$ cat src/rtl/spi_rx_fifo.sv
`timescale 1ns/1ps
// spi_rx_fifo: SPI slave receiver for the output-driver link.
// Deserialises MSB-first bytes tagged with the D/C bit into a small
// first-word-fall-through FIFO. Sticky flags report dropped bytes and
// frames that ended mid-byte.
//
// state    | meaning
// ---------+---------------------------------------------------------
// ST_ARM   | after reset; wait for cs high so a running frame is never joined
// ST_IDLE  | cs high; wait for cs falling edge
// ST_SHIFT | cs low; shift one bit per SCK rising edge, push every 8th
module spi_rx_fifo #(
    parameter int DEPTH       = 8,
    parameter int AW          = 3,
    parameter int SYNC_STAGES = 2
) (
    input  logic          clk_125mhz,
    input  logic          reset,
    input  logic          spi_cs_n,
    input  logic          spi_sck,
    input  logic          spi_sdi,
    input  logic          spi_dc,
    input  logic          rd_en,
    output logic [8:0]    rd_data,
    output logic          rd_valid,
    output logic [AW:0]   count,
    output logic          busy,
    output logic          overflow,
    output logic          frame_err,
    input  logic          clr_err
);

    typedef enum logic [1:0] {
        ST_ARM   = 2'd0,
        ST_IDLE  = 2'd1,
        ST_SHIFT = 2'd2
    } state_t;

    localparam logic [AW:0]   CNT_FULL = (AW+1)'(DEPTH);
    localparam logic [AW:0]   CNT_ONE  = (AW+1)'(1);
    localparam logic [AW-1:0] PTR_ONE  = AW'(1);

    state_t                 r_state;
    state_t                 w_state_nxt;

    logic [SYNC_STAGES-1:0] r_cs_sync;
    logic [SYNC_STAGES-1:0] r_sck_sync;
    logic [SYNC_STAGES-1:0] r_sdi_sync;
    logic [SYNC_STAGES-1:0] r_dc_sync;
    logic                   r_cs_q;
    logic                   r_sck_q;

    logic                   w_cs_s;
    logic                   w_sck_s;
    logic                   w_sdi_s;
    logic                   w_dc_s;
    logic                   w_sck_rise;

    logic [2:0]             r_bit_cnt;
    logic [7:0]             r_shreg;

    logic                   w_shift_en;
    logic                   w_cnt_clr;
    logic                   w_push_req;
    logic                   w_fe_set;
    logic [8:0]             w_push_data;

    logic [8:0]             r_mem [DEPTH];
    logic [AW-1:0]          r_wr_ptr;
    logic [AW-1:0]          r_rd_ptr;
    logic [AW:0]            r_count;
    logic                   r_overflow;
    logic                   r_frame_err;

    logic                   w_full;
    logic                   w_pop;
    logic                   w_wr;
    logic                   w_ovf_set;

    // Synchronisers reset to 0 so a cs held low through reset reads as
    // "frame in progress" and keeps the FSM in ARM.
    always_ff @(posedge clk_125mhz or posedge reset) begin
        if (reset) begin
            r_cs_sync  <= '0;
            r_sck_sync <= '0;
            r_sdi_sync <= '0;
            r_dc_sync  <= '0;
            r_cs_q     <= 1'b0;
            r_sck_q    <= 1'b0;
        end else begin
            r_cs_sync  <= {r_cs_sync[SYNC_STAGES-2:0],  spi_cs_n};
            r_sck_sync <= {r_sck_sync[SYNC_STAGES-2:0], spi_sck};
            r_sdi_sync <= {r_sdi_sync[SYNC_STAGES-2:0], spi_sdi};
            r_dc_sync  <= {r_dc_sync[SYNC_STAGES-2:0],  spi_dc};
            r_cs_q     <= w_cs_s;
            r_sck_q    <= w_sck_s;
        end
    end

    assign w_cs_s      = r_cs_sync[SYNC_STAGES-1];
    assign w_sck_s     = r_sck_sync[SYNC_STAGES-1];
    assign w_sdi_s     = r_sdi_sync[SYNC_STAGES-1];
    assign w_dc_s      = r_dc_sync[SYNC_STAGES-1];
    assign w_sck_rise  = w_sck_s & ~r_sck_q;
    assign w_push_data = {w_dc_s, r_shreg[6:0], w_sdi_s};

    // FSM state register
    always_ff @(posedge clk_125mhz or posedge reset) begin
        if (reset) r_state <= ST_ARM;
        else       r_state <= w_state_nxt;
    end

    // Next-state and per-cycle strobes; cs high beats a coincident SCK rise
    always_comb begin
        w_state_nxt = r_state;
        w_shift_en  = 1'b0;
        w_cnt_clr   = 1'b0;
        w_push_req  = 1'b0;
        w_fe_set    = 1'b0;
        case (r_state)
            ST_ARM: begin
                if (w_cs_s) w_state_nxt = ST_IDLE;
            end
            ST_IDLE: begin
                if (r_cs_q && !w_cs_s) begin
                    w_state_nxt = ST_SHIFT;
                    w_cnt_clr   = 1'b1;
                end
            end
            ST_SHIFT: begin
                if (w_cs_s) begin
                    w_state_nxt = ST_IDLE;
                    w_cnt_clr   = 1'b1;
                    w_fe_set    = (r_bit_cnt != 3'd0);
                end else if (w_sck_rise) begin
                    w_shift_en = 1'b1;
                    w_push_req = (r_bit_cnt == 3'd7);
                end
            end
            default: w_state_nxt = ST_ARM;
        endcase
    end

    // Shift register and bit counter; the 3-bit counter wraps 7->0 on a push
    always_ff @(posedge clk_125mhz or posedge reset) begin
        if (reset) begin
            r_bit_cnt <= 3'd0;
            r_shreg   <= 8'd0;
        end else if (w_cnt_clr) begin
            r_bit_cnt <= 3'd0;
        end else if (w_shift_en) begin
            r_bit_cnt <= r_bit_cnt + 3'd1;
            r_shreg   <= {r_shreg[6:0], w_sdi_s};
        end
    end

    assign w_full    = (r_count == CNT_FULL);
    assign w_pop     = rd_en & (r_count != '0);
    assign w_wr      = w_push_req & (~w_full | w_pop);
    assign w_ovf_set = w_push_req & w_full & ~w_pop;

    // FIFO storage; no reset needed since rd_data is masked when empty
    always_ff @(posedge clk_125mhz) begin
        if (w_wr) r_mem[r_wr_ptr] <= w_push_data;
    end

    // FIFO pointers and occupancy
    always_ff @(posedge clk_125mhz or posedge reset) begin
        if (reset) begin
            r_wr_ptr <= '0;
            r_rd_ptr <= '0;
            r_count  <= '0;
        end else begin
            if (w_wr)  r_wr_ptr <= r_wr_ptr + PTR_ONE;
            if (w_pop) r_rd_ptr <= r_rd_ptr + PTR_ONE;
            case ({w_wr, w_pop})
                2'b10:   r_count <= r_count + CNT_ONE;
                2'b01:   r_count <= r_count - CNT_ONE;
                default: r_count <= r_count;
            endcase
        end
    end

    // Sticky error flags; a set event outranks clr_err in the same cycle
    always_ff @(posedge clk_125mhz or posedge reset) begin
        if (reset) begin
            r_overflow  <= 1'b0;
            r_frame_err <= 1'b0;
        end else begin
            if (w_ovf_set)    r_overflow <= 1'b1;
            else if (clr_err) r_overflow <= 1'b0;
            if (w_fe_set)     r_frame_err <= 1'b1;
            else if (clr_err) r_frame_err <= 1'b0;
        end
    end

    assign rd_valid  = (r_count != '0);
    assign rd_data   = rd_valid ? r_mem[r_rd_ptr] : 9'h000;
    assign count     = r_count;
    assign busy      = (r_state == ST_SHIFT);
    assign overflow  = r_overflow;
    assign frame_err = r_frame_err;

endmodule

$ cat config.mk
export PLATFORM = ihp-sg13g2
export DESIGN_NAME = spi_rx_fifo
export DESIGN_NICKNAME = d
export VERILOG_FILES = /design/src/rtl/spi_rx_fifo.sv
export SDC_FILE = /design/constraint.sdc
export NUM_CORES = 1
export LEC_CHECK = 0
export ABC_AREA = 0
export BUFFER_PORTS_ARGS = -buffer_cell sg13g2_buf_2
export CAP_MARGIN = 10
export CORE_MARGIN = 20
export CORE_UTILIZATION = 40
export DETAILED_ROUTE_END_ITERATION = 10
export PLACE_DENSITY = 0.55
export SLEW_MARGIN = 5
export SYNTH_ARGS = -nofsm -noshare
export SYNTH_HDL_FRONTEND = slang
export SYNTH_SLANG_ARGS = --single-unit
$ cat constraint.sdc
create_clock -name clk_125mhz -period 1.39 [get_ports clk_125mhz]
set_input_delay 0.0695 -clock clk_125mhz [delete_from_list [all_inputs] [get_ports clk_125mhz]]
set_output_delay 0.0695 -clock clk_125mhz [all_outputs]
set_load 0.02 [all_outputs]
==> flow_summary.ini, run 1 <==
[detailed_routing]
firstDrtPassIters = 4
vias = 2873
drt-total-wl_mm = 13.87
drc = 0
drt-wirelength-per-cell_um = 27.92
ant_nets = 0
vias_per_cell = 5.781
drtIter0Drc = 137

[floorplan]
core_area_um2 = 21240
die_area_um2 = 35410
rows = 38
start_util_pct = 41.35
die_w_um = 188.2
dieHeight_um = 188.2
num_tap_cells = 0
pin_count = 25

[synth]
synth.distinct_cells = 26
syn_inst = 353
synth_top_area_cell = dfrbpq_1
synth-seq-cells = 106
yosys_warnings = 1
ys_seq_area_share_pct = 59.13
synth_top_area_share_pct = 59.13
synth_top_cells_by_area = dfrbpq_1, mux2_1, mux4_1, a21oi_1, buf_1
avgSynthCellArea_um2 = 24.88
syn_area_um2 = 8782

[timing]
finalHoldViolCount = 0
setup_viol = 0
fmaxAchievable_mhz = 769.7
worstMarginPinSlew_ns = 0.3580
slew-limit-headroom_pct = 85.72
drv_fanout = 1
min_period_over_period_pct = 93.47
skew_ns = 0.004862
slew_violations = 0
timing.setup.tns_ns = 0
rsz0062_at_grt = no
layout_min_cycle_time_ns = 1.299

[cts]
cts.clk_slew.worst_paths_ns = 0.03
cts_sinks = 106
cts_root_buf = buf_8
cts_tree = done
clk_path_buf_depth = 2
clock_latency_ns = 0.29
cts_buffers = 17
cts_max_level = 4

[placement]
routabilityCongestion = 0.5060
hpwl_mm = 10.30
io_buffers = 24

[worst_setup_path]
path_depth = 5
path_delay_family = buffers and inverters
slowest_stage = mux4_1
cp.buffers_inverters = 2
slowest_delay_ns = 0.28
r2r-start = r_state[0]
endpoint = rd_data[5]
critPathArrivalTime_ns = 1.23
path_class = flip-flop to output pin
critPathMaxFanout = 5
r2r_setup_slack_ns = 0.10
reg2reg_to = r_mem[7][0]
critical_path.startpoint = r_rd_ptr[0]
path_cells = buf_2 -> mux4_1 -> nand2_1 -> a21oi_1 -> buf_2
start_kind = flip-flop
worstRegToRegCells = 6
worstSetupEndpointType = output pin
crit_top_cell = buf_2
worstPathRequired_ns = 1.32

[grt]
grt_pass1_wl_mm = 21.87
grt_usage_pct = 5.485
grt_max_degree = 17
antenna_found_initial = 0
grt_pass1_vias = 3209
gr-total-overflow = 0

[final_layout]
layout-drive-gt1-share_pct = 14.89
utilization_pct = 50.06
syn2layout_area_growth_pct = 21.05
layout_commonest_cell = dfrbpq_1
layout_common_cells = dfrbpq_1, mux2_1, tiehi, buf_1, buf_2
fin_nets = 501
diodes = 0

[run_status]
violations = fanout limit
outcome = finished with violations

[hold_path]
hold_depth = 3
hold_class = primary input to flip-flop

[pwr]
power_leakage_uw = 0.7309
power.density_nw_per_um2 = 773.0
vdd_drop_max_mv = 22.97

[job]
max_cap_violations = 0
-- metrics by stage --
stage,std cells,power (uW),area [um2],setup WS (ns),hold slack (ns)
6_report,497,8217,10630,0.09078,0.02885
5_1_grt,497,8468,10630,0.001476,0.03375
4_1_cts,495,8249,10550,0.001127,0.01752
3_5_place_dp,467,5604,9676,0.01788,0.1608
3_3_place_gp,467,5596,9676,0.09571,0.1612
2_1_floorplan,424,5315,9297,0.1649,0.1017
-- cell families (layout without fill, tap and decap cells) --
family                 count (synthesis)  count (layout)  synth area share (%)
buffers and inverters                 42             115                 4.008
XOR/XNOR                              10              10                 1.653
AND/OR/NAND/NOR                       71              71                 8.202
multiplexers                          98              98                 24.34
AO/OA/AOI/OAI                         25              25                 2.583
flip-flops                           106             106                 59.13
other                                  1              72               0.08264
-- cell type report --
type	count	area [um2]
inverter	9	48.99
clock buffer	17	749.3
timing repair buffer	83	841.9
fill	1166	10610
tie	72	522.5
clock inverter	6	32.66
sequential	106	5198
multi-input combinational	204	3237
-- power by group --
part / total, uW / switching [uW] / internal, uW
registers: 4340 / 89.6 / 4250
clock network: 2610 / 875 / 1730
logic: 1270 / 460 / 808
total: 8220 / 1420 / 6790
-- cells in the mapped netlist, drive strengths merged --
library cell	count
a21oi	17
and2	2
buf	33
dfrbpq	106
inv	9
mux2	80
mux4	18
nand2	17
nand2b	17
nand3	5
nand3b	3
nand4	7
nor2	7
nor3	5
nor4	5
o21ai	8
or4	3
tiehi	1
xnor2	8
xor2	2
-- metal layers --
layer	global-route usage [%]	vias up	routed length, um
Metal1	-	1567	-
Metal2	13.14	1277	7400
Metal3	9.214	25	6172
Metal4	0	4	235
Metal5	0	-	66
-- sequential cells by signal, indices dropped and copies added (netlist names) --
signal / count
r_sck_sync: 2
r_shreg: 7
overflow: 1
r_bit_cnt: 3
r_rd_ptr: 3
r_sck_q: 1
r_wr_ptr: 3
r_mem: 72
count: 4
r_dc_sync: 2
r_cs_sync: 2
r_state: 2
r_sdi_sync: 2
frame_err: 1
r_cs_q: 1
-- tightest hold or removal path, cell delays in order --
cell     delay (ns)
buf_2          0.09
nand3_1        0.06
xnor2_1        0.06
-- worst min-delay path by stage --
stage | to | start
CTS | r_rd_ptr[1] | rd_en
finish | r_rd_ptr[1] | rd_en
floorplan | r_cs_sync[0] | spi_cs_n
global placement | r_dc_sync[0] | spi_dc
global route | r_rd_ptr[1] | rd_en
detailed placement | r_cs_sync[0] | spi_cs_n
-- what timing repair did --
action                     4_1_cts  5_1_grt
resized for setup                3       17
setup endpoints to repair        6       54
hold buffers                     5        0
hold endpoints to repair         6        0
setup buffers                    0        2
(Power assumes the default switching activity.)
==> run 2: changes to the inputs <==
Settings changed: PLACE_DENSITY 0.55 to default.
Clock period 1.39 ns to 1.14 ns, I/O delays scaled along.
==> flow_summary.ini, run 2 (synthesized netlist as in run 1, its figures left out) <==
[run_status]
outcome = finished with violations
violations = fanout limit, setup timing

[pwr]
vdd_drop_max_mv = 12.44
pwr-share-seq_pct = 51.2
p_int_uw = 8495
power_frac_clock_pct = 31.9
combinationalPowerShare_pct = 16.9
switchingPower_uw = 1829
power.density_nw_per_um2 = 924.7
swShare_pct = 17.71
power_leakage_uw = 0.7171

[cts]
cts_buffers = 17
cts_root_buf = buf_8
cts.clk_slew.worst_paths_ns = 0.03
cts_tree = done
cts_sinks = 106
cts_max_level = 4
clock_latency_ns = 0.30
clk_path_buf_depth = 2

[worst_setup_path]
endpoint = r_mem[1][3]
critPathMaxFanout = 7
worstRegToRegCells = 6
path_class = flip-flop to flip-flop
critical_path.startpoint = r_state[0]
path_cells = nand2b_2 -> nor4_2 -> nand2_2 -> or4_1 -> buf_8 -> mux2_1
worstSetupEndpointType = flip-flop
slowest_stage = or4_1
slowest_delay_ns = 0.24
r2r-start = r_state[0]
reg2reg_to = r_mem[1][3]
worstPathRequired_ns = 1.31
critPathArrivalTime_ns = 1.42
r2r_setup_slack_ns = -0.10
start_kind = flip-flop

[placement]
place_ws_ns = -0.1571
routabilityCongestion = 0.5230
hpwl_mm = 10.23
io_buffers = 24

[floorplan]
start_util_pct = 41.35
rows = 38
die_w_um = 188.2
dieHeight_um = 188.2
die_area_um2 = 35410
core_area_um2 = 21240
num_tap_cells = 0
pin_count = 25

[grt]
antenna_found_initial = 0
gr-total-overflow = 0
grt_pass1_vias = 3277
grt_max_degree = 17
grt_usage_pct = 5.559
grt_pass1_wl_mm = 22.30

[final_layout]
regMostFlops = r_mem
layout-drive-gt1-share_pct = 19.69
largest_reg_flops = 72
fin_nets = 519
layout_common_cells = dfrbpq_1, mux2_1, tiehi, buf_1, buf_2
diodes = 0
syn2layout_area_growth_pct = 27.13
layout_commonest_cell = dfrbpq_1
utilization_pct = 52.57

[detailed_routing]
ant_nets = 0
drc = 0
vias = 2951
drt-wirelength-per-cell_um = 27.10
firstDrtPassIters = 4
drt-total-wl_mm = 14.18
vias_per_cell = 5.642
drtIter0Drc = 96

[timing]
finalWorstSetupSlack_ns = -0.1021
fmaxAchievable_mhz = 805.1
timing.setup.tns_ns = -6.217
slew_violations = 0
drv_fanout = 1
slew-limit-headroom_pct = 90.86
setup_viol = 81
rsz0062_at_grt = yes
finalHoldViolCount = 0
layout_min_cycle_time_ns = 1.242
skew_ns = 0.01466
min_period_over_period_pct = 109.0
worstMarginPinSlew_ns = 0.2292

[hold_path]
hold_class = primary input to async pin

[job]
max_cap_violations = 0
## run 2: cell types whose count changed in the layout (fill, tap and decap cells not counted), moves of 2 or more
| cell | delta |
|---|---|
| buf_8 | +15 |
| buf_1 | +13 |
| a21oi_1 | -9 |
| a21oi_2 | +9 |
| buf_2 | -6 |
| nand2_1 | -4 |
| nand2_2 | +4 |
| buf_4 | +3 |
| nor3_1 | -2 |
| nor3_2 | +2 |
## run 2: area by class of cell
type,count,area [um2]
timing repair buffer,101,1237
sequential,106,5198
clock buffer,25,807.4
tie,72,522.5
clock inverter,6,32.66
multi-input combinational,204,3315
inverter,9,50.80
fill,1094,10070
## run 2: timing repair
action                                  in CTS  in global routing
setup buffers                                9                  5
hold endpoints to repair                     8                  0
resized for setup                           47                 15
endpoints found under the setup margin      81                 90
hold buffers                                 6                  0
pin swaps                                   14                  5
## run 2: stage by stage
| stage | cells | area, um2 | hold WS (ns) | power (uW) |
|---|---|---|---|---|
| finish | 523 | 11160 | 0.09980 | 10320 |
| global route | 523 | 11160 | 0.1215 | 10610 |
| CTS | 523 | 11070 | 0.09783 | 10370 |
| detailed placement | 477 | 9774 | 0.1483 | 6788 |
| global placement | 477 | 9774 | 0.1492 | 6767 |
| floorplan | 424 | 9333 | 0.08923 | 6483 |
## run 2: power groups by stage
stage	clock (uW)	combinational, uW	sequential (uW)
after CTS	3360	1730	5280
after global placement	0	1460	5310
after floorplan	0	1200	5280
after global routing	3480	1830	5300
final	3290	1740	5290
after detailed placement	0	1480	5310
## run 2: worst max-delay path: cells and delay by family, from the launching register on
| kind | cells | cell delay [ns] |
|---|---|---|
| buffers and inverters | 1 | 0.12 |
| multiplexers | 1 | 0.14 |
| flip-flops | 1 | 0.17 |
| AND/OR/NAND/NOR | 4 | 0.69 |
## run 2: how the worst min path moves through the flow
stage,from,cells past startpoint,endpoint
2_1_floorplan,spi_cs_n,0,r_cs_sync[0]
3_3_place_gp,spi_sck,1,r_sck_sync[0]
3_5_place_dp,spi_dc,1,r_dc_sync[0]
4_1_cts,reset,2,r_sck_sync[0]
5_1_grt,reset,2,r_sck_sync[0]
6_report,reset,2,r_sck_sync[0]
## run 2: per-layer routing
metal	global-route usage (%)	routed length (um)
Metal4	0	52
Metal2	14.05	8087
Metal3	8.770	6035
Metal5	0	0
==> run 3: changes to the inputs <==
==> constraint.sdc (replaced) <==
create_clock -name clk_125mhz -period 1.14 [get_ports clk_125mhz]
set_input_delay 0.114 -clock clk_125mhz [delete_from_list [all_inputs] [get_ports clk_125mhz]]
set_output_delay 0.114 -clock clk_125mhz [all_outputs]
set_load 0.02 [all_outputs]
==> flow_summary.ini, run 3 (synthesized netlist as in run 1, its figures left out) <==
[worst_setup_path]
r2r-start = r_state[0]
worstPathRequired_ns = 1.03
worstRegToRegCells = 6
start_kind = flip-flop
r2r_setup_slack_ns = -0.11
cp.buffers_inverters = 3
path_class = flip-flop to output pin
slowest_delay_ns = 0.22
crit_top_cell = buf_16
path_delay_family = buffers and inverters
critPathMaxFanout = 8
worstSetupEndpointType = output pin
critPathArrivalTime_ns = 1.16
reg2reg_to = r_mem[5][0]
path_cells = buf_16 -> buf_16 -> mux4_1 -> nand2b_1 -> a21oi_2 -> buf_8
path_depth = 6
slowest_stage = mux4_1

[timing]
rsz0062_at_grt = yes
worstMarginPinSlew_ns = 0.2255
skew_ns = 0.004573
setup_viol = 82
layout_min_cycle_time_ns = 1.274
slew_violations = 0
finalWorstSetupSlack_ns = -0.1339
drv_fanout = 1
finalHoldViolCount = 0
fmaxAchievable_mhz = 785.0
min_period_over_period_pct = 111.7
slew-limit-headroom_pct = 91.01

[floorplan]
start_util_pct = 41.35
dieHeight_um = 188.2
core_area_um2 = 21240
die_w_um = 188.2
pin_count = 25
die_area_um2 = 35410
rows = 38
num_tap_cells = 0

[grt]
antenna_found_initial = 0
grt_usage_pct = 5.441
grt_pass1_vias = 3270
grt_pass1_wl_mm = 21.77
grt_max_degree = 17
gr-total-overflow = 0

[pwr]
combinationalPowerShare_pct = 19.6
power_leakage_uw = 0.7128
power_uw = 10620
pwr-share-seq_pct = 49.5
swShare_pct = 17.63
vdd_drop_max_mv = 23.94
power.density_nw_per_um2 = 943.8
p_int_uw = 8748
switchingPower_uw = 1873
power_frac_clock_pct = 31.0

[cts]
clk_path_buf_depth = 2
cts_tree = done
cts.clk_slew.worst_paths_ns = 0.03
cts_root_buf = buf_8
cts_buffers = 17
cts_sinks = 106
cts_max_level = 4
clock_latency_ns = 0.30

[final_layout]
diodes = 0
layout_common_cells = dfrbpq_1, mux2_1, tiehi, buf_1, buf_2
postLayoutCellArea_um2 = 11250
largest_reg_flops = 72
syn2layout_area_growth_pct = 28.16
layout-drive-gt1-share_pct = 20.88
fin_nets = 518
utilization_pct = 53.00
regMostFlops = r_mem
multi_input_area_um2 = 3308
layout_commonest_cell = dfrbpq_1
n_fill_cell = 1098
final-seq-area_um2 = 5200

[detailed_routing]
firstDrtPassIters = 4
drtIter0Drc = 98
drt-total-wl_mm = 13.78
ant_nets = 0
vias = 2936
vias_per_cell = 5.625
drc = 0
drt-wirelength-per-cell_um = 26.39

[run_status]
outcome = finished with violations
violations = fanout limit, setup timing

[hold_path]
min_to = frame_err
hold_class = primary input to flip-flop
hold_depth = 3
min-delay-start = clr_err

[job]
max_cap_violations = 0

[placement]
io_buffers = 24
hpwl_mm = 10.06
routabilityCongestion = 0.5198
place_ws_ns = -0.1292
placed_cell_area_um2 = 9894
run 3: per-layer routing:
| layer | GRT usage (%) | routed length [um] |
|---|---|---|
| Metal3 | 8.963 | 6149 |
| Metal5 | 0 | 5 |
| Metal2 | 13.16 | 7467 |
| Metal4 | 0.1006 | 154 |
run 3: per-stage QoR:
step	setup TNS [ns]	hold WS [ns]	cells
global route	-15.29	0.01156	522
finish	-7.149	0.01737	522
global placement	-4.454	0.1874	477
floorplan	-2.272	0.1462	424
CTS	-8.111	0.01231	517
detailed placement	-7.607	0.1842	477
run 3: what timing repair did:
action | in CTS | in global routing
hold buffers | 4 | 0
pin swaps | 8 | 11
gates cloned | 0 | 0
resized for setup | 22 | 27
setup endpoints to repair | 83 | 88
endpoints found under the hold margin | 4 | 0
setup buffers | 5 | 8
run 3: worst reg2reg max path: stages, from the launching register on:
cell,delay [ns]
dfrbpq_1,0.17
nand2b_2,0.11
nor4_2,0.20
and2_2,0.18
nand4_1,0.17
buf_4,0.15
mux2_1,0.14
run 3: how the worst max path moves through the flow:
stage / start / slack, ns / endpoint
detailed placement: r_bit_cnt[1] / -0.13 / r_mem[7][7]
global placement: r_bit_cnt[1] / -0.09 / r_mem[7][8]
global route: r_state[0] / -0.21 / r_mem[1][7]
CTS: r_rd_ptr[0] / -0.16 / rd_data[7]
finish: r_rd_ptr[0] / -0.13 / rd_data[7]
floorplan: count[2] / -0.06 / r_mem[4][1]
run 3: layout make-up:
class	count	area share [%]
clock buffer	25	7.174
tie	72	4.643
clock inverter	6	0.2902
sequential	106	46.20
multi-input combinational	204	29.39
timing repair buffer	100	11.82
inverter	9	0.4836
run 3: power groups by stage:
stage	logic (uW)	registers [uW]	clock network (uW)
finish	2080	5250	3290
global route	2180	5270	3450
CTS	1860	5240	3340
detailed placement	1700	5290	0
global placement	1700	5280	0
floorplan	1200	5280	0
